This run uses the IHP SG13G2 PDK with a modified .lib file. The gates' delay, capacitance and power values were changed, so the results differ from those of the original IHP SG13G2. The other PDK files (.lef, .gds, wire RC) are unchanged.

<file path="src/rtl/cnna_cnt_pkg.sv">
// Shared defaults and slice helper for the cnna nested loop counter.
package cnna_cnt_pkg;
  localparam int C_LEVELS_DEF = 4;
  localparam int C_WIDTH_DEF  = 8;

  // LSB of level lvl inside a packed per-level bus of w-bit fields.
  function automatic int lvl_lsb(input int lvl, input int w);
    return lvl * w;
  endfunction
endpackage

</file>
<file path="src/rtl/cm_cnt_lvl.sv">
// One nest level: wrap counter whose last flag is derived from the next-state count.
module cm_cnt_lvl #(
  parameter int C_WIDTH = cnna_cnt_pkg::C_WIDTH_DEF
) (
  input  logic               I_clk,
  input  logic               I_rst_n,
  input  logic               I_cnt_en,
  input  logic               I_inc,
  input  logic [C_WIDTH-1:0] I_upper,
  output logic [C_WIDTH-1:0] O_cnt,
  output logic               O_last
);
  logic               small_bnd;
  logic [C_WIDTH-1:0] umax;
  logic [C_WIDTH-1:0] cnt_nxt;
  logic               last_nxt;

  assign small_bnd = (I_upper < C_WIDTH'(2));
  assign umax      = I_upper - C_WIDTH'(1);

  always_comb begin
    cnt_nxt = O_cnt;
    if (!I_cnt_en)  cnt_nxt = '0;
    else if (I_inc) cnt_nxt = O_last ? '0 : O_cnt + C_WIDTH'(1);
    // Bounds 0/1 pin the flag so the level forwards every carry it receives.
    last_nxt = small_bnd | (cnt_nxt == umax);
  end

  always_ff @(posedge I_clk or negedge I_rst_n) begin
    if (!I_rst_n) begin
      O_cnt  <= '0;
      O_last <= 1'b0;
    end else if (!I_cnt_en || I_inc) begin
      O_cnt  <= cnt_nxt;
      O_last <= last_nxt;
    end
  end
endmodule

</file>
<file path="src/rtl/cm_cnt_nest.sv">
// N-level nested loop counter: per-level wrap counters, carry chain and done pulse.
module cm_cnt_nest
  import cnna_cnt_pkg::*;
#(
  parameter int C_LEVELS = C_LEVELS_DEF,
  parameter int C_WIDTH  = C_WIDTH_DEF
) (
  input  logic                        I_clk,
  input  logic                        I_rst_n,
  input  logic                        I_cnt_en,
  input  logic                        I_cnt_valid,
  input  logic [C_LEVELS*C_WIDTH-1:0] I_cnt_upper,
  output logic [C_LEVELS*C_WIDTH-1:0] O_cnt,
  output logic [C_LEVELS-1:0]         O_last,
  output logic [C_LEVELS-1:0]         O_carry,
  output logic                        O_done
);
  logic                adv;
  logic [C_LEVELS-1:0] inc;

  assign adv = I_cnt_en & I_cnt_valid;

  for (genvar g = 0; g < C_LEVELS; g++) begin : g_lvl
    if (g == 0) begin : g_in
      assign inc[g] = adv;
    end else begin : g_in
      assign inc[g] = O_carry[g-1];
    end
    assign O_carry[g] = inc[g] & O_last[g];

    cm_cnt_lvl #(.C_WIDTH(C_WIDTH)) u_lvl (
      .I_clk    (I_clk),
      .I_rst_n  (I_rst_n),
      .I_cnt_en (I_cnt_en),
      .I_inc    (inc[g]),
      .I_upper  (I_cnt_upper[lvl_lsb(g, C_WIDTH) +: C_WIDTH]),
      .O_cnt    (O_cnt[lvl_lsb(g, C_WIDTH) +: C_WIDTH]),
      .O_last   (O_last[g])
    );
  end

  // Carry already includes I_cnt_en, so a clear on the wrap edge suppresses done.
  always_ff @(posedge I_clk or negedge I_rst_n) begin
    if (!I_rst_n) O_done <= 1'b0;
    else          O_done <= O_carry[C_LEVELS-1];
  end
endmodule

</file>
<file path="config.mk">
export PLATFORM = ihp-sg13g2
export DESIGN_NAME = cm_cnt_nest
export DESIGN_NICKNAME = d
export VERILOG_FILES = /design/src/rtl/cnna_cnt_pkg.sv /design/src/rtl/cm_cnt_lvl.sv /design/src/rtl/cm_cnt_nest.sv
export SDC_FILE = /design/constraint.sdc
export NUM_CORES = 1
export LEC_CHECK = 0
export BUFFER_PORTS_ARGS = -buffer_cell sg13g2_buf_2
export CAP_MARGIN = 20
export CORE_MARGIN = 18
export CORE_UTILIZATION = 35
export CTS_BUF_LIST = sg13g2_buf_8
export DETAILED_ROUTE_END_ITERATION = 10
export LIB_FILES = /design/modified/sg13g2_stdcell_typ_1p20V_25C.lib
export PLACE_DENSITY = 0.6
export SYNTH_ARGS = -nofsm -noshare
export SYNTH_HDL_FRONTEND = slang
export SYNTH_HIERARCHICAL = 1
export SYNTH_SLANG_ARGS = --single-unit
</file>
<file path="constraint.sdc">
create_clock -name I_clk -period 2.5 [get_ports I_clk]
set_input_delay 0.5 -clock I_clk [delete_from_list [all_inputs] [get_ports I_clk]]
set_output_delay 0.5 -clock I_clk [all_outputs]
set_load 0.005 [all_outputs]
</file>
<file path="ihp-sg13g2_excerpts/config.mk">
# Some lines of ihp-sg13g2/config.mk
# The design's config.mk overrides what is set with ?=.
export DONT_USE_CELLS += \
sg13g2_lgcp_1 \
sg13g2_sighold \
sg13g2_slgcp_1 \
sg13g2_dfrbp_2
export CORE_MARGIN ?= 17.5
export PLACE_DENSITY ?= 0.65
export MIN_ROUTING_LAYER    ?= Metal2
export MAX_ROUTING_LAYER    ?= Metal5
</file>
<file path="ihp-sg13g2_excerpts/tech.lef">
# Some lines of ihp-sg13g2/lef/sg13g2_tech.lef
LAYER Metal1
  TYPE ROUTING ;
  DIRECTION HORIZONTAL ;
  PITCH 0.42 ;
  WIDTH 0.16 ;
END Metal1
LAYER Metal2
  TYPE ROUTING ;
  DIRECTION VERTICAL ;
  PITCH 0.48 ;
  WIDTH 0.20 ;
END Metal2
LAYER Metal3
  TYPE ROUTING ;
  DIRECTION HORIZONTAL ;
  PITCH 0.42 ;
  WIDTH 0.20 ;
END Metal3
LAYER Metal4
  TYPE ROUTING ;
  DIRECTION VERTICAL ;
  PITCH 0.48 ;
  WIDTH 0.20 ;
END Metal4
LAYER Metal5
  TYPE ROUTING ;
  DIRECTION HORIZONTAL ;
  PITCH 0.42 ;
  WIDTH 0.20 ;
END Metal5
# Some lines of ihp-sg13g2/lef/sg13g2_stdcell.lef
SITE CoreSite
  CLASS CORE ;
  SIZE 0.48 BY 3.78 ;
END CoreSite
</file>
<file path="ihp-sg13g2_excerpts/setRC.tcl">
# Some lines of ihp-sg13g2/setRC.tcl
# kohm/um and pF/um, for estimates until the routed wires are extracted.
set_layer_rc -layer Metal2 -resistance 2.53519E-03 -capacitance 1.69121E-04
set_layer_rc -layer Metal3 -resistance 1.54329E-03 -capacitance 1.82832E-04
set_layer_rc -layer Metal4 -resistance 6.31424E-04 -capacitance 1.66454E-04
set_layer_rc -layer Metal5 -resistance 6.84051E-04 -capacitance 8.57431E-05
set_wire_rc -signal -resistance 2.07259E-03 -capacitance 1.73072E-04
set_wire_rc -clock -resistance 2.48603E-03 -capacitance 1.44812E-04
</file>
<file path="ihp-sg13g2_excerpts/modified/cells.lib">
/* modified .lib: these are not the original PDK's values */
/* Excerpt of the modified library that the flow read. It holds, for a selection of cell families,
   the type with the most total area after synthesis of the first run. It also covers part of the
   worst setup path after layout of the first run. Delay tables are given for some arcs of that
   path, cut to the rows and columns near its slews and loads. The other tables are samples, cut to
   their first index points. Other cells, attributes and tables are omitted. */
/* /design/modified/sg13g2_stdcell_typ_1p20V_25C.lib (modified) */
library (sg13g2_stdcell_typ_1p20V_25C) {
  delay_model : table_lookup;
  capacitive_load_unit (1,pf);
  leakage_power_unit : "1pW";
  time_unit : "1ns";
  voltage_unit : "1V";
  nom_voltage : 1.2;
  power_lut_template (POWER_7x7ds1) {
    variable_1 : input_transition_time;
    variable_2 : total_output_net_capacitance;
  }
  lu_table_template (TIMING_DELAY_7x7ds1) {
    variable_1 : input_net_transition;
    variable_2 : total_output_net_capacitance;
  }
  power_lut_template (passive_POWER_7x1ds1) {
    variable_1 : input_transition_time;
  }
  cell (sg13g2_a21o_1) {
    area : 12.7008;
    cell_leakage_power : 107.641;
    pin (X) {
      direction : "output";
      function : "((A1*A2)+B1)";
    }
    pin (A1) {
      direction : "input";
      capacitance : 0.00250017;
    }
    pin (A2) {
      direction : "input";
      capacitance : 0.00258275;
    }
    pin (B1) {
      direction : "input";
      capacitance : 0.0024211;
    }
  }
  cell (sg13g2_a21oi_2) {
    area : 14.5152;
    pin (Y) {
      direction : "output";
      function : "!((A1*A2)+B1)";
      timing () {
        related_pin : "A2";
        timing_sense : negative_unate;
        timing_type : combinational;
        cell_rise (TIMING_DELAY_7x7ds1) {
          index_1 ("0.0186, 0.0966");
          index_2 ("0.001, 0.0468, 0.078");
          values ( \
            "0.0571148, 0.20801, 0.309179", \
            "0.0879744, 0.245119, 0.346431" \
          );
        }
      }
    }
    pin (A1) {
      direction : "input";
      capacitance : 0.005348;
    }
    pin (A2) {
      direction : "input";
      capacitance : 0.00559386;
    }
    pin (B1) {
      direction : "input";
      capacitance : 0.0051889;
    }
  }
  cell (sg13g2_and2_1) {
    area : 9.072;
    cell_leakage_power : 121.097;
    pin (X) {
      direction : "output";
      function : "(A*B)";
      timing () {
        related_pin : "A";
        timing_sense : positive_unate;
        timing_type : combinational;
        cell_rise (TIMING_DELAY_7x7ds1) {
          index_1 ("0.0966, 0.174");
          index_2 ("0.0234, 0.039");
          values ( \
            "0.181705, 0.228822", \
            "0.205411, 0.252772" \
          );
        }
      }
    }
    pin (A) {
      direction : "input";
      capacitance : 0.00282224;
    }
    pin (B) {
      direction : "input";
      capacitance : 0.00281509;
    }
  }
  cell (sg13g2_buf_1) {
    area : 7.2576;
    pin (X) {
      direction : "output";
      function : "A";
      timing () {
        related_pin : "A";
        timing_sense : positive_unate;
        timing_type : combinational;
        cell_fall (TIMING_DELAY_7x7ds1) {
          index_1 ("0.0966, 0.174");
          index_2 ("0.0234, 0.039");
          values ( \
            "0.11513, 0.143439", \
            "0.132406, 0.160803" \
          );
        }
      }
    }
    pin (A) {
      direction : "input";
      capacitance : 0.0024671;
    }
  }
  cell (sg13g2_buf_4) {
    area : 14.5152;
    cell_leakage_power : 229.401;
    pin (X) {
      direction : "output";
      function : "A";
    }
    pin (A) {
      direction : "input";
      capacitance : 0.00403534;
    }
  }
  cell (sg13g2_dfrbpq_1) {
    area : 48.9888;
    cell_leakage_power : 357.361;
    pin (Q) {
      direction : "output";
      function : "IQ";
      timing () {
        related_pin : "CLK";
        timing_sense : non_unate;
        timing_type : rising_edge;
        cell_rise (TIMING_DELAY_7x7ds1) {
          index_1 ("0.0186, 0.0966, 0.174");
          index_2 ("0.001, 0.0234, 0.039");
          values ( \
            "0.187574, 0.265867, 0.317846", \
            "0.23266, 0.311642, 0.363761", \
            "0.263462, 0.3423, 0.394405" \
          );
        }
      }
    }
    pin (CLK) {
      direction : "input";
      capacitance : 0.00293586;
      internal_power () {
        rise_power (passive_POWER_7x1ds1) {
          index_1 ("0.0186, 0.0966");
          values ( \
            "0.0166807, 0.0160974" \
          );
        }
      }
    }
    pin (D) {
      direction : "input";
      capacitance : 0.0015048;
    }
    pin (RESET_B) {
      direction : "input";
      capacitance : 0.00539186;
    }
    ff (IQ,IQN) {
      clear : "RESET_B'";
      clocked_on : "CLK";
      next_state : "D";
    }
  }
  cell (sg13g2_inv_1) {
    area : 5.4432;
    cell_leakage_power : 92.6147;
    pin (Y) {
      direction : "output";
      function : "!(A)";
      timing () {
        related_pin : "A";
        timing_sense : negative_unate;
        timing_type : combinational;
        cell_rise (TIMING_DELAY_7x7ds1) {
          index_1 ("0.0186, 0.0966, 0.174");
          index_2 ("0.001, 0.0234, 0.039");
          values ( \
            "0.0168631, 0.0696155, 0.105072", \
            "0.0326634, 0.104451, 0.14132", \
            "0.0405566, 0.132045, 0.173214" \
          );
        }
      }
    }
    pin (A) {
      direction : "input";
      capacitance : 0.0028101;
    }
  }
  cell (sg13g2_mux2_1) {
    area : 18.144;
    cell_leakage_power : 211.852;
    pin (X) {
      direction : "output";
      function : "(!S*A0)+(S*A1)";
      timing () {
        related_pin : "A0";
        timing_sense : positive_unate;
        timing_type : combinational;
        cell_rise (TIMING_DELAY_7x7ds1) {
          index_1 ("0.0186, 0.0966");
          index_2 ("0.001, 0.0234, 0.039");
          values ( \
            "0.0902045, 0.170837, 0.221519", \
            "0.130753, 0.211765, 0.262558" \
          );
        }
      }
    }
    pin (A0) {
      direction : "input";
      capacitance : 0.00289177;
    }
    pin (A1) {
      direction : "input";
      capacitance : 0.00299999;
    }
    pin (S) {
      direction : "input";
      capacitance : 0.00525232;
    }
  }
  cell (sg13g2_nand3_1) {
    area : 9.072;
    cell_leakage_power : 67.1323;
    pin (Y) {
      direction : "output";
      function : "!(A*B*C)";
    }
    pin (A) {
      direction : "input";
      capacitance : 0.0024766;
    }
    pin (B) {
      direction : "input";
      capacitance : 0.00258816;
    }
    pin (C) {
      direction : "input";
      capacitance : 0.00256209;
    }
  }
  cell (sg13g2_nand4_1) {
    area : 10.8864;
    pin (Y) {
      direction : "output";
      function : "!(A*B*C*D)";
      timing () {
        related_pin : "B";
        timing_sense : negative_unate;
        timing_type : combinational;
        cell_fall (TIMING_DELAY_7x7ds1) {
          index_1 ("0.0186, 0.0966, 0.174, 0.3294");
          index_2 ("0.001, 0.0234");
          values ( \
            "0.0940146, 0.328941", \
            "0.128178, 0.371217", \
            "0.152508, 0.411305", \
            "0.187662, 0.484213" \
          );
        }
      }
    }
    pin (A) {
      direction : "input";
      capacitance : 0.00246909;
    }
    pin (B) {
      direction : "input";
      capacitance : 0.00258889;
    }
    pin (C) {
      direction : "input";
      capacitance : 0.002605;
    }
    pin (D) {
      direction : "input";
      capacitance : 0.00257943;
    }
  }
  cell (sg13g2_nor2_1) {
    area : 7.2576;
    cell_leakage_power : 68.8265;
    pin (Y) {
      direction : "output";
      function : "!(A+B)";
      timing () {
        related_pin : "A";
        timing_sense : negative_unate;
        timing_type : combinational;
        cell_rise (TIMING_DELAY_7x7ds1) {
          index_1 ("0.0186, 0.0966, 0.174");
          index_2 ("0.001, 0.0234");
          values ( \
            "0.0339778, 0.140063", \
            "0.0531446, 0.165272", \
            "0.0635591, 0.187269" \
          );
        }
      }
    }
    pin (A) {
      direction : "input";
      capacitance : 0.0035576;
    }
    pin (B) {
      direction : "input";
      capacitance : 0.0034153;
    }
  }
  cell (sg13g2_o21ai_1) {
    area : 9.072;
    cell_leakage_power : 100.046;
    pin (Y) {
      direction : "output";
      function : "!((A1+A2)*B1)";
      timing () {
        related_pin : "A1";
        timing_sense : negative_unate;
        timing_type : combinational;
        cell_rise (TIMING_DELAY_7x7ds1) {
          index_1 ("0.0186, 0.0966");
          index_2 ("0.001, 0.0234, 0.039");
          values ( \
            "0.0855571, 0.286243, 0.42366", \
            "0.122046, 0.327721, 0.4655" \
          );
        }
      }
      internal_power () {
        related_pin : "B1";
        rise_power (POWER_7x7ds1) {
          index_1 ("0.0186, 0.0966, 0.174");
          index_2 ("0.001, 0.0234");
          values ( \
            "0.00279635, 0.00364434", \
            "0.00254311, 0.00325461", \
            "0.00278794, 0.00301576" \
          );
        }
      }
    }
    pin (A1) {
      direction : "input";
      capacitance : 0.00262981;
    }
    pin (A2) {
      direction : "input";
      capacitance : 0.00260567;
    }
    pin (B1) {
      direction : "input";
      capacitance : 0.00250351;
    }
  }
  cell (sg13g2_or3_1) {
    area : 12.7008;
    cell_leakage_power : 101.196;
    pin (X) {
      direction : "output";
      function : "(A+B+C)";
      timing () {
        related_pin : "B";
        timing_sense : positive_unate;
        timing_type : combinational;
        cell_fall (TIMING_DELAY_7x7ds1) {
          index_1 ("0.0186, 0.0966");
          index_2 ("0.001, 0.0234");
          values ( \
            "0.17935, 0.284332", \
            "0.218781, 0.324138" \
          );
        }
      }
    }
    pin (A) {
      direction : "input";
      capacitance : 0.00274988;
    }
    pin (B) {
      direction : "input";
      capacitance : 0.00267929;
    }
    pin (C) {
      direction : "input";
      capacitance : 0.00254726;
    }
  }
  cell (sg13g2_xnor2_1) {
    area : 14.5152;
    cell_leakage_power : 185.029;
    pin (Y) {
      direction : "output";
      function : "!(A^B)";
      timing () {
        related_pin : "B";
        timing_sense : non_unate;
        timing_type : combinational;
        cell_fall (TIMING_DELAY_7x7ds1) {
          index_1 ("0.0966, 0.174");
          index_2 ("0.001, 0.0234, 0.039");
          values ( \
            "0.0709071, 0.182245, 0.250375", \
            "0.087489, 0.214916, 0.286208" \
          );
        }
      }
      internal_power () {
        related_pin : "B";
        rise_power (POWER_7x7ds1) {
          index_1 ("0.0186, 0.0966, 0.174");
          index_2 ("0.001, 0.0234");
          values ( \
            "0.00978423, 0.00974357", \
            "0.00936949, 0.0095634", \
            "0.00937635, 0.00958054" \
          );
        }
      }
    }
    pin (A) {
      direction : "input";
      capacitance : 0.00500339;
    }
    pin (B) {
      direction : "input";
      capacitance : 0.0045286;
    }
  }
}
</file>
Results with the modified .lib:
# Word level (Yosys, flattened, before mapping)
# Cells that the tools add are included.
# totals
reg_bits	37
input_bits	36
elab_cells	51
# classes
addsub	8
magnitude_cmp	4
n_eq_ne	4
muxes	12
bitwise	9
n_reduce_logical	5
# ops
op	n
$mux 8	12
$add 8x1->8 const B	4
$eq 8x8->1	4
$lt 8x2->1 const B	4
$sub 8x1->8 const B	4
$and 1x1->1	5
$logic_or 1x1->1	4
$or 1x1->1	4
$logic_not 1->1	1

# Depth between registers and ports, before layout
# Gate-level depths: netlist of the first run.
# logic_depth
depth_word	8
ltp_mapped	9
depth_no_buf	8

# By module
# The synthesis of the first run kept the hierarchy.
# modules_own_cells
mod	n_inst	cells_per_inst	area_per_inst_um2	seq_area_each_um2
cm_cnt_lvl (g_lvl[1].u_lvl ...)	3	108	1426.0	440.9
cm_cnt_lvl (g_lvl[0].u_lvl)	1	107	1475.1	440.9
cm_cnt_nest	1	6	107.0	49.0

# Worst setup path before layout of the first run
# OpenSTA, ideal clock, no wires.
# synth_timing
path_type	in2reg
start	in I_cnt_valid
end	reg g_lvl[3].u_lvl.O_last
arrival_ns	1.845
required_time_ns	2.330
path_slack_ns	0.485
stages	9
cell_sequence	and3_2 -> and3_1 -> nand4_1 -> buf_4 -> xnor2_1 -> or3_2 -> nand3b_1 -> a21o_1 -> a221oi_1
# synth_between
elab_chain_cells	8
word_cells_on_any_way	9
classes_between	1 x eq/ne; 2 x mux; 5 x bitwise; 1 x reduce/logical
# synth_lines
item	line_no	text
start: declaration	cm_cnt_nest.sv:11	input logic I_cnt_valid,
$and 1x1->1 (*)	cm_cnt_nest.sv:21	assign adv = I_cnt_en & I_cnt_valid;
$and 1x1->1 (*) (3 in a row)	cm_cnt_nest.sv:29	assign O_carry[g] = inc[g] & O_last[g];
via O_carry[2]	cm_cnt_nest.sv:15	output logic [C_LEVELS-1:0] O_carry,
$mux 8	cm_cnt_lvl.sv:24	else if (I_inc) cnt_nxt = O_last ? '0 : O_cnt + C_WIDTH'(1);
$mux 8	cm_cnt_lvl.sv:23	if (!I_cnt_en) cnt_nxt = '0;
$eq 8x8->1	cm_cnt_lvl.sv:26	last_nxt = small_bnd | (cnt_nxt == umax);
$or 1x1->1	cm_cnt_lvl.sv:26	
end signal: assignment	cm_cnt_lvl.sv:35	O_last <= last_nxt;
end: declaration	cm_cnt_lvl.sv:11	output logic O_last
# Mark *: on every way through the listed nets, which the timed path passes. The rest lies on a longest branch.
# A chain may end at the register's enable or synchronous reset.

# Final worst setup path of the first run
# layout_timing
start	in I_cnt_en
end	reg g_lvl[0].u_lvl.O_last
# layout_between
elab_chain_cells	5
word_cells_on_any_way	7
classes_between	1 x eq/ne; 2 x mux; 2 x bitwise; 2 x reduce/logical
# layout_lines
item	line_no	text
start: declaration	cm_cnt_nest.sv:10	input logic I_cnt_en,
$and 1x1->1 (*)	cm_cnt_nest.sv:21	
via adv	cm_cnt_nest.sv:18	logic adv;
$mux 8	cm_cnt_lvl.sv:24	
$mux 8	cm_cnt_lvl.sv:23	
$eq 8x8->1	cm_cnt_lvl.sv:26	
$or 1x1->1	cm_cnt_lvl.sv:26	
end signal: assignment	cm_cnt_lvl.sv:35	
end: declaration	cm_cnt_lvl.sv:11	
# Marks and branches as above.

# Cells and area after synthesis of the first run, for the excerpt's cell types
# synth_cells_by_type
lib_cell	n	total_area_um2
dfrbpq_1	37	1812.6
o21ai_1	38	344.7
xnor2_1	20	290.3
nor2_1	37	268.5
mux2_1	13	235.9
nand3_1	26	235.9
inv_1	42	228.6
a21o_1	13	165.1
or3_1	12	152.4
nand4_1	12	130.6
and2_1	13	117.9
a21oi_2	6	87.1
buf_4	4	58.1
buf_1	3	21.8
types not in the excerpt (21)	161	1710.6
total	437	5860.1

# Cell delays on the worst setup path of the routed design of the first run
# Loads are pin plus wire capacitance. Wire resistance can move a delay away from a plain table lookup.
# layout_launch
path_type	in2reg
input_arrival_ns	0.5000
# layout_arcs
lib_cell	arc	edges	input_wire_delay_ns	input_slew_ns	output_load_pF	cell_delay_ns
buf_2	A -> X	rise -> rise	0.0000	0.0001	0.0254	0.0682
buf_1	A -> X	rise -> rise	0.0004	0.0492	0.0315	0.1223
and2_1	A -> X	rise -> rise	0.0002	0.1086	0.0285	0.2006
nand4_1	B -> Y	rise -> fall	0.0004	0.1335	0.0037	0.1705
buf_1	A -> X	fall -> fall	0.0000	0.1186	0.0237	0.1205
or3_1	B -> X	fall -> fall	0.0003	0.0651	0.0062	0.2272
a21oi_2	A2 -> Y	fall -> rise	0.0000	0.0646	0.0114	0.1104
xnor2_1	B -> Y	rise -> fall	0.0001	0.1136	0.0068	0.1044
nand3b_1	A_N -> Y	fall -> fall	0.0001	0.0623	0.0042	0.1498
a221oi_1	B1 -> Y	fall -> rise	0.0000	0.0938	0.0046	0.1724
a21o_1	A1 -> X	rise -> rise	0.0000	0.1418	0.0027	0.1535
# layout_path_end
arrival_ns	2.1014
required_time_ns	2.4948
path_slack_ns	0.3934

Results with the modified .lib:
==> results.cfg, run 1 <==
[status]
status = completed

[hold_path]
min_from = g_lvl[0].u_lvl/O_cnt[0]
hp-class = reg2reg

[cells_and_area]
num_antenna_cells = 0
syn_to_final_growth_pct = 17.2
final_nets = 579
drive_gt1_frac = 0.195
stdcell_count = 544

[setup_path]
startpoint = I_cnt_en
crit_slowest_cell = or3_1
cp-start-kind = input pin
critPathMostFrequentCell = buf_1
critPathMaxStageDelay_ps = 230
r2r_start = g_lvl[0].u_lvl/O_last
worst_ep_required_time_ps = 2490
worstPathArrival_ps = 2100
cp-end-kind = register
worstPathCellList = buf_2, buf_1, and2_1, nand4_1, buf_1, or3_1, a21oi_2, xnor2_1, nand3b_1, a221oi_1, a21o_1
crit_fanout = 8
criticalPathCategory = in2reg

[pwr]
p_seq_frac = 0.603
intPower_mw = 1.77
pwr-share-comb = 0.078
peakVddDrop_mv = 2.30
p_leak_nw = 672
power_frac_clock = 0.319
p_sw_uw = 247
swShare = 0.122
p_per_area_nw_per_um2 = 294

[global_route]
grt_pass1_wl_um = 21400
overflow = 0
antenna_found_initial = 0
grt_pass1_vias = 3480
grt_max_degree = 9
track_usage = 0.0675

[timing]
fmax_mhz = 475
worst_pin_slew_ps = 246
setup_viol = 0
finalCritPeriodShare = 0.843
fin_skew_ps = 2.04
hold_violations = 0
slew_headroom = 0.902
drv_fanout = 0
tns_ps = 0
slew_viol_final = 0
finalCriticalPeriod_ps = 2110
rsz0062_at_grt = false

[placement]
globalplace.congestion = 0.511
dp_hpwl_um = 10800
port_buffers = 76
placed_cells_incl_taps = 532

[floorplanning]
core_um2 = 16100
die_x_um = 165
die_h_um = 165
ioPinCount = 77
row_count = 33
start_util = 0.364
dieArea_um2 = 27400
tapCellCount = 0

[synthesis]
ys_ff_latch = 37
synth.top_cell.area_share = 0.309
syn_inst = 437
ys_top_cells_by_area = dfrbpq_1 31%, o21ai_1 5.9%, xnor2_1 5.0%
yosysTopAreaCell = dfrbpq_1
netlist_area_um2 = 5860
yosysSeqAreaShare = 0.309
yosysWarnings = 7
synth_fp_nets = 473
synth_ff_type = dfrbpq_1
synth.distinct_cells = 35
yosys-top-cells-count = 42 x inv_1, 38 x o21ai_1, 37 x dfrbpq_1, 37 x nor2_1
synth.most_common_cell = inv_1
avgSynthCellArea_um2 = 13.4

[clock_network]
root_buffer = buf_8
clk_pin_slew_ps = 20
cts_tree = built
cts_resized = 0
clock_path_buffers = 2
cts_buffers = 9
htreeDepth = 3
postCtsSetupBuffers = 0
clock-sinks = 37
insertion_delay_ps = 130
cts_hold_buf = 0

[detailed_routing]
num_vias = 3366
drc = 0
wirelength_um = 13300
drt_iter0_markers = 181
firstDrtPassIters = 4
ant_nets = 0
via_per_inst = 6.19
wl_per_cell_um = 24.4

[job]
cap_violations = 0
## worst max-delay path, delay by kind of cell
family | cells | cell delay, ps
compound gates | 3 | 430
buf+inv | 3 | 310
xor+xnor | 1 | 100
simple gates | 4 | 750
## metrics by stage
step	total power [mW]	util	setup WS, ps	area, um2	hold WS [ps]
detailed placement	1.38	0.412	262	6640	391
floorplan	1.31	-	485	5860	387
CTS	2.04	0.427	417	6870	404
finish	2.02	0.427	393	6870	398
global placement	1.38	0.412	343	6640	388
global route	2.08	0.427	207	6870	454
## sequential cells by signal (all words and copies together), names as in the netlist
name                count
O_done                  1
g_lvl.u_lvl/O_cnt      32
g_lvl.u_lvl/O_last      4
## cell families after synthesis
family,Yosys count,share of synthesized area
AOI/OAI and AO/OA,87,0.156
and+or+nand+nor,214,0.349
DFF,37,0.309
buffers and inverters,50,0.0567
muxes,13,0.0403
xor gates and xnor gates,36,0.0892
## path summary, 6_finish.rpt
kind                            slack [ps]                       to  cells past startpoint
worst max register to register         500    g_lvl[3].u_lvl/O_last                      9
worst min-delay path                   400  g_lvl[0].u_lvl/O_cnt[0]                      2
max in group asynchronous             1420  g_lvl[0].u_lvl/O_cnt[3]                      3
min in group asynchronous              610  g_lvl[2].u_lvl/O_cnt[7]                      1
worst min register to register         400  g_lvl[0].u_lvl/O_cnt[0]                      2
worst max-delay path                   390    g_lvl[0].u_lvl/O_last                     11
## layout by cell type (no fill, tap or decap), types with 15 or more instances in the layout
cell | Yosys | final
a21oi_1 | 15 | 15
buf_1 | 3 | 27
buf_2 | 0 | 76
dfrbpq_1 | 37 | 37
inv_1 | 42 | 45
nand2_1 | 26 | 26
nand3_1 | 26 | 26
nor2_1 | 37 | 37
nor2b_1 | 17 | 17
nor3_1 | 16 | 16
o21ai_1 | 38 | 38
xnor2_1 | 20 | 20
xor2_1 | 16 | 16
## layout make-up
cell class | count | area [um2]
multi-input combinational | 350 | 3720
clock inverter | 3 | 16.3
inverter | 42 | 229
clock buffer | 9 | 212
timing repair buffer | 103 | 885
sequential | 37 | 1810
fill | 1062 | 9240
## metal layers
layer / routed length (um) / track usage / vias to the layer above / part of all wire
Metal1: - / - / 1777 / -
Metal2: 7230 / 0.169 / 1530 / 0.54
Metal3: 5820 / 0.108 / 59 / 0.44
Metal4: 243 / 0 / 0 / 0.018
Metal5: 0 / 0 / - / 0
## power by group through the flow
stage               logic [mW]  clock network, mW  registers (mW)
floorplan               0.0804                  0            1.23
global placement         0.154                  0            1.23
detailed placement       0.157                  0            1.23
CTS                      0.157              0.662            1.22
global route             0.173              0.688            1.22
finish                   0.157              0.644            1.22
Note: power is estimated with default switching activity, not from simulation.
==> run 2, diff against run 1 <==
--- a/config.mk
+++ b/config.mk
@@ -5,6 +5,7 @@
 export SDC_FILE = /design/constraint.sdc
 export NUM_CORES = 1
 export LEC_CHECK = 0
+export ABC_AREA = 1
 export BUFFER_PORTS_ARGS = -buffer_cell sg13g2_buf_2
 export CAP_MARGIN = 20
 export CORE_MARGIN = 18
==> constraint.sdc (replaced) <==
create_clock -name I_clk -period 2.15 [get_ports I_clk]
set_input_delay 0.43 -clock I_clk [delete_from_list [all_inputs] [get_ports I_clk]]
set_output_delay 0.43 -clock I_clk [all_outputs]
set_load 0.005 [all_outputs]
Results with the modified .lib:
==> results.cfg, run 2 <==
[status]
status = completed

[setup_path]
cp-start-kind = input pin
worstPathCellList = buf_2, nand2_2, nor3_2, inv_2, nor2_1, buf_1, inv_1, nor3_1, nor3_2, xor2_1, nor2b_1, nor2_1, nor3_2, nand2_2, nor3_2, nor2b_2, nor2b_2
criticalPathCategory = in2reg
worstPathArrival_ps = 1810
reg2reg_to = g_lvl[3].u_lvl/O_last
crit_family = simple AND/OR/NAND/NOR gates
critPathMaxStageDelay_ps = 190
crit_fanout = 6
r2r_start = g_lvl[0].u_lvl/O_last
cp-end-kind = register
reg2reg_slack_ps = 480
critPathMostFrequentCell = nor3_2
reg2reg_depth = 16
worst_ep_required_time_ps = 2150
crit_slowest_cell = nor3_1
worst-path-buf-inv = 4

[synthesis]
yosysTopAreaCell = dfrbpq_1
yosys-top-cells-count = 98 x nor2_1, 56 x inv_1, 50 x nor3_1
avgSynthCellArea_um2 = 13.1
netlist_area_um2 = 5660
synth_fp_nets = 469
syn_inst = 433
yosysWarnings = 7
ys_ff_latch = 37
yosysSeqAreaShare = 0.320
ys_top_cells_by_area = dfrbpq_1 32%, nor2_1 13%, nor3_2 9.8%
synth.top_cell.area_share = 0.320
synth.distinct_cells = 20
synth_ff_type = dfrbpq_1
synth.most_common_cell = nor2_1

[hold_path]
min_from = g_lvl[0].u_lvl/O_cnt[2]
hp-class = reg2reg
hold_path_depth = 2
hold_path_end = g_lvl[0].u_lvl/O_cnt[2]

[detailed_routing]
drc = 0
wl_per_cell_um = 21.9
wirelength_um = 11700
ant_nets = 0
firstDrtPassIters = 4
via_per_inst = 5.43
num_vias = 2887
drt_iter0_markers = 127

[global_route]
grt_pass1_wl_um = 18600
grt_pass1_vias = 3080
track_usage = 0.0609
overflow = 0
grt_max_degree = 9
antenna_found_initial = 0

[cells_and_area]
largest_register_ffs = 32
final_nets = 567
final_common_cell = nor2_1
num_antenna_cells = 0
top_regs = g_lvl.u_lvl/O_cnt (32), g_lvl.u_lvl/O_last (4), O_done (1)
final_area_um2 = 6650
regMostFlops = g_lvl.u_lvl/O_cnt
syn_to_final_growth_pct = 17.4
fillers = 1039
register_area_um2 = 1810
final_cell_mix = 98 x nor2_1, 76 x buf_2, 59 x inv_1
drive_gt1_frac = 0.314
multiInputGateArea_um2 = 3420

[timing]
fin_skew_ps = 2.43
drv_fanout = 0
slew_headroom = 0.907
finalCriticalPeriod_ps = 1810
setup_viol = 0
rsz0062_at_grt = false
hold_violations = 0
tns_ps = 0
slew_viol_final = 0
worst_pin_slew_ps = 232
fmax_mhz = 552
finalCritPeriodShare = 0.843

[placement]
placed_cell_area_um2 = 6420
dp_hpwl_um = 9820
globalplace.congestion = 0.513
port_buffers = 76

[clock_network]
root_buffer = buf_8
postCtsSetupBuffers = 0
cts_buffers = 9
cts_resized = 0
clk_pin_slew_ps = 20
cts_hold_buf = 0
cts_tree = built
clock_path_buffers = 2
htreeDepth = 3
clock-sinks = 37
insertion_delay_ps = 140

[pwr]
p_leak_nw = 669
p_per_area_nw_per_um2 = 366
peakVddDrop_mv = 13.2
power_mw = 2.43

[floorplanning]
start_util = 0.358
row_count = 33
ioPinCount = 77
die_h_um = 163
dieArea_um2 = 26600
tapCellCount = 0
core_um2 = 15800
die_x_um = 163

[job]
cap_violations = 0
-- run 2: changes by cell type in the layout (fill, tap and decap cells not counted), moves of 14 or more --
cell / change
nor3_1: +34
xnor2_1: +16
o21ai_1: -38
nand3_1: -26
inv_1: +14
nor2_1: +61
nand2_1: -22
nor3_2: +34
nor2b_1: +15
-- run 2: per-stage QoR --
step | worst slack (ps) | hold WS, ps | instances | utilization
finish | 338 | 367 | 532 | 0.420
global route | 196 | 383 | 532 | 0.420
global placement | 251 | 348 | 520 | 0.406
floorplan | 315 | 335 | 433 | -
detailed placement | 203 | 360 | 520 | 0.406
CTS | 357 | 367 | 532 | 0.420
-- run 2: layout make-up --
type	instances	share of cell area
Multi-Input combinational cell	325	0.515
Clock inverter	3	0.00246
Sequential cell	37	0.273
Inverter	67	0.0579
Timing Repair Buffer	91	0.120
Clock buffer	9	0.0319
-- run 2: worst reg2reg max path: cells and delay by family, from the launching register on --
kind / cells / stage delay (ps)
xor gates and xnor gates: 1 / 110
buffers and inverters: 4 / 270
DFF: 1 / 260
and+or+nand+nor: 11 / 890
-- run 2: layer usage --
metal	global-route usage	vias to the layer above	routed length, um
Metal5	0	-	0
Metal4	0	0	144
Metal3	0.0965	30	5260
Metal2	0.153	1247	6270
Metal1	-	1610	-
-- run 2: report_power, final --
group          internal [mW]  switching, mW  total, mW
sequential              1.43        0.00861       1.44
combinational          0.121          0.112      0.233
clock                  0.548          0.210      0.758
-- run 2: worst max-delay path by stage --
stage / start / end / slack, ps / cells past startpoint
after floorplan: I_cnt_valid / g_lvl[3].u_lvl/O_last / 320 / 17
after global placement: I_cnt_en / g_lvl[2].u_lvl/O_last / 250 / 15
after detailed placement: I_cnt_en / g_lvl[2].u_lvl/O_last / 200 / 15
after CTS: I_cnt_en / g_lvl[2].u_lvl/O_last / 360 / 15
after global routing: I_cnt_en / g_lvl[3].u_lvl/O_last / 200 / 17
final: I_cnt_en / g_lvl[3].u_lvl/O_last / 340 / 17
-- run 2: kinds of logic after synthesis --
kind of cell | count (synthesis) | synth area share
flip-flops | 37 | 0.320
buffers and inverters | 71 | 0.0753
AND/OR/NAND/NOR | 270 | 0.475
AO/OA/AOI/OAI | 12 | 0.0195
XOR/XNOR | 43 | 0.110
==> run 3, diff against run 2 <==
--- a/config.mk
+++ b/config.mk
@@ -5,7 +5,7 @@
 export SDC_FILE = /design/constraint.sdc
 export NUM_CORES = 1
 export LEC_CHECK = 0
-export ABC_AREA = 1
+export ABC_AREA = 0
 export BUFFER_PORTS_ARGS = -buffer_cell sg13g2_buf_2
 export CAP_MARGIN = 20
 export CORE_MARGIN = 18
==> constraint.sdc (replaced) <==
create_clock -name I_clk -period 1.9 [get_ports I_clk]
set_input_delay 0.38 -clock I_clk [delete_from_list [all_inputs] [get_ports I_clk]]
set_output_delay 0.38 -clock I_clk [all_outputs]
set_load 0.005 [all_outputs]
Results with the modified .lib:
==> results.cfg, run 3 (same netlist as run 1, synthesis figures left out) <==
[status]
status = completed

[timing]
slew_headroom = 0.906
worst_pin_slew_ps = 236
hold_violations = 0
fmax_mhz = 553
rsz0062_at_grt = false
fin_skew_ps = 2.28
finalCritPeriodShare = 0.952
slew_viol_final = 0
finalCriticalPeriod_ps = 1810
worst_slack_ps = 91.9
drv_fanout = 0
setup_viol = 0

[cells_and_area]
fillers = 1047
syn_to_final_growth_pct = 22.0
final_common_cell = buf_2
post-route-util = 0.444
largest_register_ffs = 32
drive_gt1_frac = 0.204
final_cell_mix = 81 x buf_2, 46 x buf_1, 45 x inv_1
top_regs = g_lvl.u_lvl/O_cnt (32), g_lvl.u_lvl/O_last (4), O_done (1)
num_antenna_cells = 0
final_nets = 609
regMostFlops = g_lvl.u_lvl/O_cnt

[setup_path]
reg2reg_depth = 9
worstPathArrival_ps = 1770
critPathMaxStageDelay_ps = 240
cp-start-kind = input pin
crit_slowest_cell = or3_1
reg2reg_to = g_lvl[3].u_lvl/O_last
r2r_start = g_lvl[0].u_lvl/O_last
reg2reg_slack_ps = 160
worst_ep_required_time_ps = 1860
crit_fanout = 8
cp-end-kind = register
worstPathCellList = buf_2, and3_2, and3_1, buf_1, nand2b_1, or3_1, nand3_1, nand4_1, a21o_1, a221oi_1
criticalPathCategory = in2reg

[clock_network]
cts_buffers = 9
insertion_delay_ps = 140
cts_tree = built
htreeDepth = 3
clock_path_buffers = 2
root_buffer = buf_8
clock-sinks = 37
cts_hold_buf = 0
clk_pin_slew_ps = 20

[detailed_routing]
drt_iter0_markers = 237
drc = 0
via_per_inst = 5.96
wirelength_um = 13500
num_vias = 3423
firstDrtPassIters = 4
ant_nets = 0
wl_per_cell_um = 23.5

[pwr]
swShare = 0.125
p_sw_uw = 335
p_seq_frac = 0.598
power_frac_clock = 0.320
intPower_mw = 2.34
p_leak_nw = 653
pwr-share-comb = 0.082
p_per_area_nw_per_um2 = 374
peakVddDrop_mv = 3.09

[job]
cap_violations = 0

[floorplanning]
tapCellCount = 0
die_h_um = 165
ioPinCount = 77
die_x_um = 165
start_util = 0.364
core_um2 = 16100
dieArea_um2 = 27400
row_count = 33

[placement]
port_buffers = 76
post-place-ws_ps = -36.6
globalplace.congestion = 0.513
dp_hpwl_um = 11100

[global_route]
grt_pass1_wl_um = 21400
antenna_found_initial = 0
grt_pass1_vias = 3412
track_usage = 0.0677
overflow = 0
grt_max_degree = 9

[hold_path]
hp-class = reg2reg
hold_path_end = g_lvl[0].u_lvl/O_cnt[1]
hold_path_depth = 2
min_from = g_lvl[0].u_lvl/O_cnt[1]
[run 3: cell count changes in the layout (fill, tap and decap cells not counted), sizes merged, moves of 25 or more]
cell / before / now
o21ai: 0 / 38
nor3: 84 / 16
nor2: 103 / 37
buf: 100 / 142
inv: 70 / 45
nand3: 0 / 26
[run 3: through the flow]
step | total power, mW | TNS, ps | std cells | instance area (um2) | hold slack [ps]
2_1_floorplan | 1.72 | 0 | 437 | 5860 | 387
3_3_place_gp | 1.82 | -44.6 | 560 | 6890 | 375
3_5_place_dp | 1.83 | -67.6 | 560 | 6890 | 376
4_1_cts | 2.69 | 0 | 572 | 7120 | 389
5_1_grt | 2.75 | 0 | 574 | 7150 | 405
6_report | 2.68 | 0 | 574 | 7150 | 393
[run 3: layer usage]
| metal | up-vias | GRT usage | wire [um] |
|---|---|---|---|
| Metal1 | 1838 | - | - |
| Metal2 | 1512 | 0.177 | 7280 |
| Metal3 | 73 | 0.102 | 5730 |
| Metal4 | 0 | 0.000168 | 450 |
| Metal5 | - | 0 | 0 |
[run 3: worst max-delay path by stage]
stage                      from               endpoint  slack, ps  depth (start not counted)
floorplan           I_cnt_valid  g_lvl[3].u_lvl/O_last          5                          9
global route           I_cnt_en  g_lvl[2].u_lvl/O_last          5                         10
CTS                    I_cnt_en  g_lvl[0].u_lvl/O_last        100                         11
finish                 I_cnt_en  g_lvl[3].u_lvl/O_last         90                         10
global placement       I_cnt_en  g_lvl[0].u_lvl/O_last        -40                         11
detailed placement     I_cnt_en  g_lvl[0].u_lvl/O_last        -40                         11
[run 3: layout make-up]
type,instances,area [um2],share of cell area
Clock inverter,3,16.3,0.00228
Sequential cell,37,1810,0.253
Multi-Input combinational cell,350,3720,0.520
Clock buffer,9,212,0.0297
Inverter,42,229,0.0320
Timing Repair Buffer,133,1160,0.163
[run 3: worst max-delay path: cells and delay by family]
kind	cells	cell delay [ps]
and+or+nand+nor	6	900
AOI/OAI and AO/OA	2	300
buffers and inverters	2	180
[run 3: repair_timing]
item,CTS,global route
resized for setup,0,2
setup endpoints to repair,0,1
setup buffers,0,2
[run 3: power by group through the flow]
stage,Combinational (mW),Sequential (mW),Clock [mW]
after floorplan,0.106,1.61,0
after global placement,0.211,1.61,0
after detailed placement,0.216,1.61,0
after CTS,0.217,1.60,0.870
after global routing,0.241,1.60,0.907
final,0.220,1.60,0.855
